[src/rtl/shifter_arbiter_2req.sv]
// shifter_arbiter_2req: two-requester round-robin arbiter sharing a 16-bit left barrel shifter
module barrelShifterLeft (
  input  logic [15:0] data,
  input  logic [3:0]  mag,
  output logic [15:0] result
);
  logic [15:0] s [5];
  assign s[0] = data;
  for (genvar g = 0; g < 4; g++) begin : g_stage
    assign s[g+1] = mag[g] ? s[g] << (1 << g) : s[g];
  end
  assign result = s[4];
endmodule

module shifter_arbiter_2req #(
  parameter int CNT_W = 8
) (
  input  logic             clk,
  input  logic             reset,
  input  logic             req0_valid,
  input  logic [15:0]      req0_data,
  input  logic [3:0]       req0_mag,
  output logic             req0_ready,
  input  logic             req1_valid,
  input  logic [15:0]      req1_data,
  input  logic [3:0]       req1_mag,
  output logic             req1_ready,
  output logic             rsp_valid,
  output logic [15:0]      rsp_data,
  output logic             rsp_id,
  input  logic             rsp_ready,
  output logic [CNT_W-1:0] gnt_cnt0,
  output logic [CNT_W-1:0] gnt_cnt1
);
  logic        last_grant;
  logic        can_accept;
  logic        grant;
  logic        accept;
  logic [15:0] shifted;
  always_comb begin
    can_accept = ~reset & (~rsp_valid | rsp_ready);
    grant      = (req0_valid & req1_valid) ? ~last_grant : req1_valid;
    req0_ready = can_accept & req0_valid & ~grant;
    req1_ready = can_accept & req1_valid & grant;
    accept     = req0_ready | req1_ready;
  end
  barrelShifterLeft u_shift (
    .data   (grant ? req1_data : req0_data),
    .mag    (grant ? req1_mag : req0_mag),
    .result (shifted)
  );
  always_ff @(posedge clk) begin
    if (reset) begin
      rsp_valid  <= 1'b0;
      rsp_data   <= '0;
      rsp_id     <= 1'b0;
      last_grant <= 1'b1;
      gnt_cnt0   <= '0;
      gnt_cnt1   <= '0;
    end else begin
      if (accept) begin
        rsp_valid  <= 1'b1;
        rsp_data   <= shifted;
        rsp_id     <= grant;
        last_grant <= grant;
      end else if (rsp_ready) begin
        rsp_valid <= 1'b0;
      end
      if (req0_ready) gnt_cnt0 <= gnt_cnt0 + CNT_W'(~&gnt_cnt0);
      if (req1_ready) gnt_cnt1 <= gnt_cnt1 + CNT_W'(~&gnt_cnt1);
    end
  end
endmodule

[config.mk]
export PLATFORM = asap7
export DESIGN_NAME = shifter_arbiter_2req
export DESIGN_NICKNAME = d
export VERILOG_FILES = /design/src/rtl/shifter_arbiter_2req.sv
export SDC_FILE = /design/constraint.sdc
export NUM_CORES = 1
export LEC_CHECK = 0
export ABC_CLOCK_PERIOD_IN_PS = 700
export BUFFER_PORTS_ARGS = -buffer_cell BUFx3_ASAP7_75t_R
export CAP_MARGIN = 20
export CORE_MARGIN = 1.5
export CORE_UTILIZATION = 35
export CORNER = BC
export CTS_CLUSTER_DIAMETER = 20
export DETAILED_ROUTE_END_ITERATION = 12
export PLACE_DENSITY_LB_ADDON = 0.25
export SETUP_SLACK_MARGIN = 5.0
export SLEW_MARGIN = 20
export SYNTH_ARGS = -nofsm -noshare
export SYNTH_HDL_FRONTEND = slang
export SYNTH_SLANG_ARGS = --single-unit
[constraint.sdc]
# times in ps, capacitances in fF
create_clock -name clk -period 700 [get_ports clk]
set_input_delay 140 -clock clk [delete_from_list [all_inputs] [get_ports clk]]
set_output_delay 140 -clock clk [all_outputs]
set_load 0.5 [all_outputs]
After elaboration in Yosys (flattened, before gate mapping)
Cells that the tools add are included.
{"block": "op_classes", "addsub": 2, "n_mux": 9, "bitwise": 12, "reduce_logical": 5}
{"cell": "16-bit two-way mux", "n": 5}
{"cell": "8-bit by 1-bit adder with 8-bit output", "n": 2}
{"cell": "8-bit AND reduction", "n": 2}
{"cell": "1-bit bitwise AND", "n": 6}
{"cell": "4-bit two-way mux", "n": 1}
{"cell": "1-bit NOT", "n": 4}
{"cell": "1-bit two-way mux", "n": 3}
{"cell": "1-bit logical NOT", "n": 2}
{"cell": "1-bit OR", "n": 2}
{"cell": "2-bit nonzero test", "n": 1}
{"block": "word_totals", "reg_bits": 35, "out_inout_bits": 36}

Logic depth before layout (Yosys ltp)
Gate-level depths: netlist (run 1).
{"block": "logic_depth", "depth_word": 7, "depth_mapped": 10, "mapped_depth_nobuf": 7}

By module
A second synthesis (run 1) with hierarchy kept.
{"block": "unflattened", "hier_cells": 358, "hier_area_um2": 40.576}
{"module": "shifter_arbiter_2req", "n_inst": 1, "cells_each": 242, "area_per_inst_um2": 28.854, "seq_area_each_um2": 10.206}
{"module": "barrelShifterLeft", "n_inst": 1, "cells_each": 116, "area_per_inst_um2": 11.722, "seq_area_each_um2": 0.000}

Worst setup path after synthesis (run 1)
OpenSTA, ideal clock, no wires.
{"block": "synth_path", "path_kind": "input -> output", "startpoint": "input req1_valid", "endpoint": "output req1_ready", "arrival_time_ps": 228.8, "required_ps": 560.0, "path_slack_ps": 331.2, "stages": 5, "cell_sequence": "BUFx6f > OA21x2 > BUFx2 > BUFx2 > AND2x2"}
{"block": "synth_via", "elab_chain_cells": 3, "elab_cells_between_ends": 4}
{"item": "from (decl)", "line_no": "24", "text": "input logic req1_valid,"}
{"item": "1-bit bitwise AND", "line_no": "42", "text": "grant = (req0_valid & req1_valid) ? ~last_grant : req1_valid;"}
{"item": "1-bit two-way mux", "line_no": "42"}
{"item": "1-bit bitwise AND (*)", "line_no": "44", "text": "req1_ready = can_accept & req1_valid & grant;"}
{"item": "to (decl)", "line_no": "27", "text": "output logic req1_ready,"}
Every way passes the cells marked *; elsewhere a longest branch is shown, timed or not.

Worst setup path after layout (run 1)
{"block": "layout_path", "startpoint": "input reset", "endpoint": "output req1_ready"}
{"block": "layout_via", "elab_chain_cells": 4}
{"item": "from (decl)", "line_no": "19", "text": "input logic reset,"}
{"item": "1-bit NOT", "line_no": "41", "text": "can_accept = ~reset & (~rsp_valid | rsp_ready);"}
{"item": "1-bit bitwise AND", "line_no": "41"}
{"item": "1-bit bitwise AND (2 in series)", "line_no": "44"}
No other way between the ends.

==> impl_results.md, run 1 <==
- Async SR Flop Fraction: 0%
- Core Region: 107 sq um
- Fraction of layout cells with a size suffix above 1: 41.1%
- Synth Register Bits: 35
- Gate Count Post-Synth: 350
- Maxcap violations: 0
- RePlAce Congestion: 0.553
- Worst Tran Pin Value: 142 ps
- Die Y-Extent: 13.5 um
- Synth Warn #: 1
- Initial core utilization: 35.9%
- Netlist cell types: 34
- Count of pins over their slew limit: 0
- Period minus WS final: 436 ps
- Worst hold path type: reg -> reg
- WL M2: 403 um
- Mean Syn Cell Area: 0.110 sq um
- Skew-Pair Late Insertion Delay: 37 ps
- Worst-path clk slew: 23 ps
- Via count: 3278
- Via/cell ratio: 6.66
- FP Rows: 38
- Max VDD drop: 1.51 mV
- Post-route DRC: 0
- First-pass GRT wire length: 1.44 mm
- Fin. Hold Viols: 0
- Flop2flop setup slack: 409 ps
- Setup TNS Final: 0 ps
- Worst path slowest cell: INVx1
- CTS tree: done
- Vias in the first global route: 3012
- Postcts setup bufs: 0
- Synth Cell Area: 38.6 sq um
- Routed Antenna Nets: 0
- Crit-path leading delay family: buffers and inverters
- Critical path fanouts, max: 29
- IO buf count: 80
- # fillers: 569
- Total clock sinks: 35
- Routed wl M3: 377 um
- Syn-to-layout area delta: 21.1%
- CP Class: in -> out
- Overall power: 0.202 mW
- Die area: 182 sq um
- Leakage: 32.0 nW
- Crit-path cells: BUFx3 -> INVx1 -> AND2x2 -> AND2x2 -> BUFx3
- # hold bufs at CTS: 0
- Die X: 13.5 um
- Arrival time worst endpoint: 296 ps
- Startpoint type of the worst setup path: input port
- Required @ worst endpoint: 560 ps
- Initial DRC count: 108
- Pre-antenna DRT Iters: 4
- Io pins: 81
- Ant. Diodes: 0
- Synth Flop Type: DFFHQNx1
- Net Count, Synth: 395
- Largest stage delay, worst path: 59 ps
- Most common cell after layout, fill and taps aside: BUFx3
- Total GRT Usage: 5.92%
- Total grt overflow: 0
- Setup violations, final: 0
- Wirelength per Cell: 1.85 um
- Period utilization: 62.3%
- Cts repair resizes: 0
- Fmax: 2.29 GHz
- RSZ-0062 raised after global routing: false
- Dpl hpwl: 749 um
- CTS root buf: BUFx2
- Most frequent cells in the layout: BUFx3 (80), OR3x1 (42), INVx1 (39)
- Post-synthesis sequential area ratio: 26.4%
- Clock Skew: 2.81 ps
- M4 Wirelength: 88 um
- Drt total wl: 909 um
- Largest net degree at the start of global routing: 31
- Status: completed
- Worst Path Buf+Inv: 3
- CTS max path bufs: 2
- Fin nets: 460
- CTS Buf Count: 5
- Max transition margin: 55.6%
- Worst Setup End Kind: primary output
- PwrDens: 4320 mW/mm^2
- H-tree lvl count: 2
-- synthesized netlist by cell type, types with 2 or more instances --
| cell type | n | area [sq um] |
|---|---|---|
| OR3x1 | 42 | 3.67 |
| INVx1 | 39 | 1.71 |
| DFFHQNx1 | 35 | 10.2 |
| AND2x2 | 31 | 2.71 |
| AO21x1 | 31 | 2.71 |
| AND3x1 | 27 | 2.36 |
| OR2x2 | 22 | 1.92 |
| BUFx2 | 20 | 1.46 |
| NAND2x1 | 13 | 1.14 |
| OA211x2 | 12 | 1.40 |
| AND4x1 | 9 | 0.919 |
| NOR2x1 | 8 | 0.700 |
| OA21x2 | 8 | 0.816 |
| OAI21x1 | 7 | 0.816 |
| AOI21x1 | 6 | 0.700 |
| AO32x1 | 5 | 0.583 |
| OAI22x1 | 5 | 0.729 |
| AO22x1 | 4 | 0.525 |
| OR5x1 | 4 | 0.467 |
| AOI22x1 | 3 | 0.437 |
| AND5x1 | 2 | 0.233 |
| BUFx6f | 2 | 0.292 |
| OR3x2 | 2 | 0.204 |
| OR4x1 | 2 | 0.204 |
| XNOR2x2 | 2 | 0.321 |
-- worst register-to-register path: stages (launching register included) --
cell	delay, ps
DFFHQNx1	53
OAI21x1	71
AOI21x1	57
OA211x2	55
AOI21x1	17
OA222x2	30
AOI21x1	8
-- cell families after synthesis --
family / after synthesis / synth area share [%]
DFF: 35 / 26.4
and+or+nand+nor: 164 / 38.3
xor gates and xnor gates: 3 / 1.28
AOI/OAI and AO/OA: 86 / 24.8
buffers and inverters: 62 / 9.13
-- state kept, by name (all words and copies together) (netlist names) --
register,flops
rsp_data,16
gnt_cnt0,8
gnt_cnt1,8
last_grant,1
rsp_id,1
rsp_valid,1
-- report_power, final --
| group | internal (mW) | total [mW] | switching [mW] |
|---|---|---|---|
| combinational | 0.0397 | 0.0750 | 0.0353 |
| sequential | 0.0816 | 0.0842 | 0.00258 |
| clock | 0.0183 | 0.0429 | 0.0246 |
-- path summary, 6_finish.rpt --
kind / start / to / cells after the start
max: reset / req1_ready / 5
min: gnt_cnt1[7] / gnt_cnt1[7] / 1
max reg2reg: last_grant / rsp_data[12] / 6
min reg2reg: gnt_cnt1[7] / gnt_cnt1[7] / 1
-- stage by stage --
step	instance area, sq um	hold WS, ps	cells	utilization [%]	setup slack, ps
global route	46.8	43.1	492	43.5	259
detailed placement	46.1	40.5	484	42.9	267
finish	46.8	40.6	492	43.5	264
floorplan	38.6	37.3	350	-	331
global placement	46.1	40.7	484	42.9	268
CTS	46.8	41.1	492	43.5	267
-- per-layer routing --
metal / part of all wire (%) / track usage, % / vias to the layer above
M5: 4.4 / 2.09 / 0
M3: 41 / 10.1 / 189
M1: - / - / 1355
M7: 0 / 0 / -
M6: 0 / 0 / 0
M4: 9.7 / 2.45 / 41
M2: 44 / 14.5 / 1693
-- area by class of cell --
class | instances | area, sq um | area share [%]
Inverter | 40 | 1.78 | 3.80
Clock buffer | 8 | 0.671 | 1.43
Timing Repair Buffer | 80 | 7.00 | 15.0
Multi-Input combinational cell | 253 | 24.9 | 53.2
Tap cell | 76 | 2.22 | 4.74
Sequential cell | 35 | 10.2 | 21.8
Power figures use the tool's default switching activity.
==> run 2: changes to the inputs <==
Settings changed: ABC_AREA from default to 1, ABC_CLOCK_PERIOD_IN_PS 700 to 350.
Clock period 700 ps to 350 ps, I/O delays scaled along.
==> run 2 against run 1 <==
Net effect: worst hold slack worse by 0.89 ps; critical path type unchanged; critical endpoint is now req0_ready; critical path depth is 2 higher; worst setup slack worse by 170 ps; power is 110% higher; sequential share of layout area is 1.6 points lower; clock-buffer cell count stayed put; clock skew is 0.26 ps lower; global-route usage is 0.44 points lower; non-clock buffer count is 5 higher; highest routed layer unchanged; routed wire length is 6.4% lower; register-to-register slack worse by 310 ps; sequential cell count stayed put.
==> impl_results.md, run 2 <==
- Status: completed
- Critical path fanouts, max: 17
- Synth Flop Type: DFFHQNx1
- Die Y-Extent: 13.9 um
- CTS tree: done
- Period utilization: 73.9%
- Syn-to-layout area delta: 21.5%
- Reg-to-reg endpoint: rsp_data[12]
- Fin. Hold Viols: 0
- H-tree lvl count: 2
- Initial DRC count: 49
- Largest net degree at the start of global routing: 27
- Total grt overflow: 0
- Startpoint type of the worst setup path: input port
- Period minus WS final: 259 ps
- First-pass GRT wire length: 1.42 mm
- Ant. Diodes: 0
- Most flops, register: rsp_data
- Wirelength per Cell: 1.60 um
- Worst R2R Start: last_grant
- Most common cell in the synthesized netlist: NAND2x1
- Min-Delay Endpoint: gnt_cnt1[7]
- Setup violations, final: 0
- Post-route DRC: 0
- Worst-path clk slew: 16 ps
- Net Count, Synth: 422
- Count of pins over their slew limit: 0
- Maxcap violations: 0
- # hold bufs at CTS: 0
- Max VDD drop: 3.01 mV
- Postcts setup bufs: 0
- Io pins: 81
- Worst Tran Pin Value: 69.4 ps
- Mean Syn Cell Area: 0.110 sq um
- CP Class: in -> out
- RePlAce Congestion: 0.542
- Required @ worst endpoint: 280 ps
- Most frequent cells in the layout: NAND2x1 (85), BUFx3 (84), INVx1 (55)
- Async SR Flop Fraction: 0%
- RSZ-0062 raised after global routing: false
- Setup TNS Final: 0 ps
- Core Region: 114 sq um
- Post-synthesis sequential area ratio: 24.6%
- Vias in the first global route: 2942
- Max FFs per register: 16
- Clock Skew: 2.55 ps
- Synth Warn #: 1
- Synth area leaders: DFFHQNx1 (25%), NAND2x1 (18%), AOI21x1 (14%)
- Min-delay src: gnt_cnt1[7]
- Die X: 13.9 um
- Synth Register Bits: 35
- Die area: 193 sq um
- Pre-antenna DRT Iters: 4
- PwrDens: 8530 mW/mm^2
- Routed Antenna Nets: 0
- Fraction of layout cells with a size suffix above 1: 30.2%
- Fmax: 3.86 GHz
- Via/cell ratio: 5.86
- Placed cells: 524
- Overall power: 0.431 mW
- Gate Count Post-Synth: 377
- Total clock sinks: 35
- Worst Setup End Kind: primary output
- Via count: 3115
- Synth Cell Area: 41.6 sq um
- Hold path cells: 1
- Total GRT Usage: 5.47%
- CTS max path bufs: 2
- Most common cell after layout, fill and taps aside: NAND2x1
- Leakage: 32.0 nW
- Fin nets: 498
- Area share of the largest cell type after synthesis: 24.6%
- Netlist cell types: 26
- Dpl hpwl: 719 um
- Yosys top cell by area: DFFHQNx1
- Skew-Pair Late Insertion Delay: 41 ps
- End-of-flow core utilization: 44.2%
- Cells on worst reg2reg path: 10
- Largest regs: rsp_data x16, gnt_cnt0 x8, gnt_cnt1 x8
- Drt total wl: 851 um
- Flop2flop setup slack: 102 ps
- IO buf count: 80
- Top cells by count, synth: NAND2x1 (85), INVx1 (55), AOI21x1 (50)
- FP Rows: 39
- Arrival time worst endpoint: 189 ps
- CTS Buf Count: 5
- Design Area, Final: 50.5 sq um
- Max transition margin: 78.3%
- CTS root buf: BUFx4
- Cts repair resizes: 0
- Worst hold path type: reg -> reg
- Area after DPL: 49.6 sq um
- Initial core utilization: 36.4%
- Layout Cells excl Fill: 532
[run 2: cell count changes after synthesis, sizes merged, moves of 10 or more]
cell / previous run / this run
INV: 40 / 60
OR3: 44 / 1
OA211: 12 / 2
NAND2: 13 / 93
OAI21: 7 / 34
OR2: 23 / 0
AO21: 31 / 12
AOI21: 6 / 50
AND3: 28 / 6
NOR2: 8 / 32
AND2: 31 / 17
[run 2: worst max path at each step]
stage | from | to | slack (ps) | cells past startpoint
after floorplan | req0_valid | rsp_data[12] | 111 | 12
after global placement | req0_valid | rsp_data[4] | 64 | 12
after detailed placement | req0_valid | rsp_data[12] | 61 | 12
after CTS | reset | req0_ready | 93 | 7
after global routing | reset | req0_ready | 85 | 7
final | reset | req0_ready | 91 | 7
[run 2: worst max-delay path: stages]
cell     delay (ps)
BUFx3            11
INVx2            23
OAI21x1          22
NOR2x1           21
NAND2x1          13
INVx1            12
BUFx3            14
[run 2: cells by family (layout without fill, tap and decap cells)]
| group | after synthesis | after routing | synth area share [%] |
|---|---|---|---|
| and+or+nand+nor | 154 | 154 | 34.4 |
| AOI/OAI and AO/OA | 112 | 112 | 30.4 |
| buffers and inverters | 76 | 153 | 10.6 |
| DFF | 35 | 35 | 24.6 |
[run 2: final cells by class]
| cell class | count | area (sq um) |
|---|---|---|
| multi-input combinational | 266 | 26.9 |
| inverter | 60 | 2.71 |
| timing repair buffer | 85 | 7.49 |
| tap | 78 | 2.27 |
| clock buffer | 8 | 0.889 |
| fill | 663 | 63.8 |
| sequential | 35 | 10.2 |
[run 2: routing by layer]
metal / wire length, um / track usage [%] / vias to the layer above / part of all wire, %
M4: 70 / 2.13 / 43 / 8.2
M3: 353 / 9.13 / 142 / 41
M1: - / - / 1341 / -
M5: 41 / 1.79 / 0 / 4.8
M2: 386 / 13.9 / 1589 / 45
M7: 0 / 0 / - / 0
M6: 0 / 0 / 0 / 0
[run 2: metrics by stage]
stage               hold WS, ps  setup WS (ps)
floorplan                  37.4            111
global placement           39.3           64.0
detailed placement         39.7           61.4
CTS                        40.0           92.7
global route               41.3           85.0
finish                     39.8           91.2
[run 2: where the power goes]
| group | internal, mW | total [mW] | switching [mW] | leakage, nW |
|---|---|---|---|---|
| Clock | 0.0606 | 0.111 | 0.0501 | 0.696 |
| Combinational | 0.0613 | 0.158 | 0.0969 | 25.6 |
| Sequential | 0.160 | 0.162 | 0.00231 | 5.72 |
| Total | 0.282 | 0.431 | 0.149 | 32.0 |
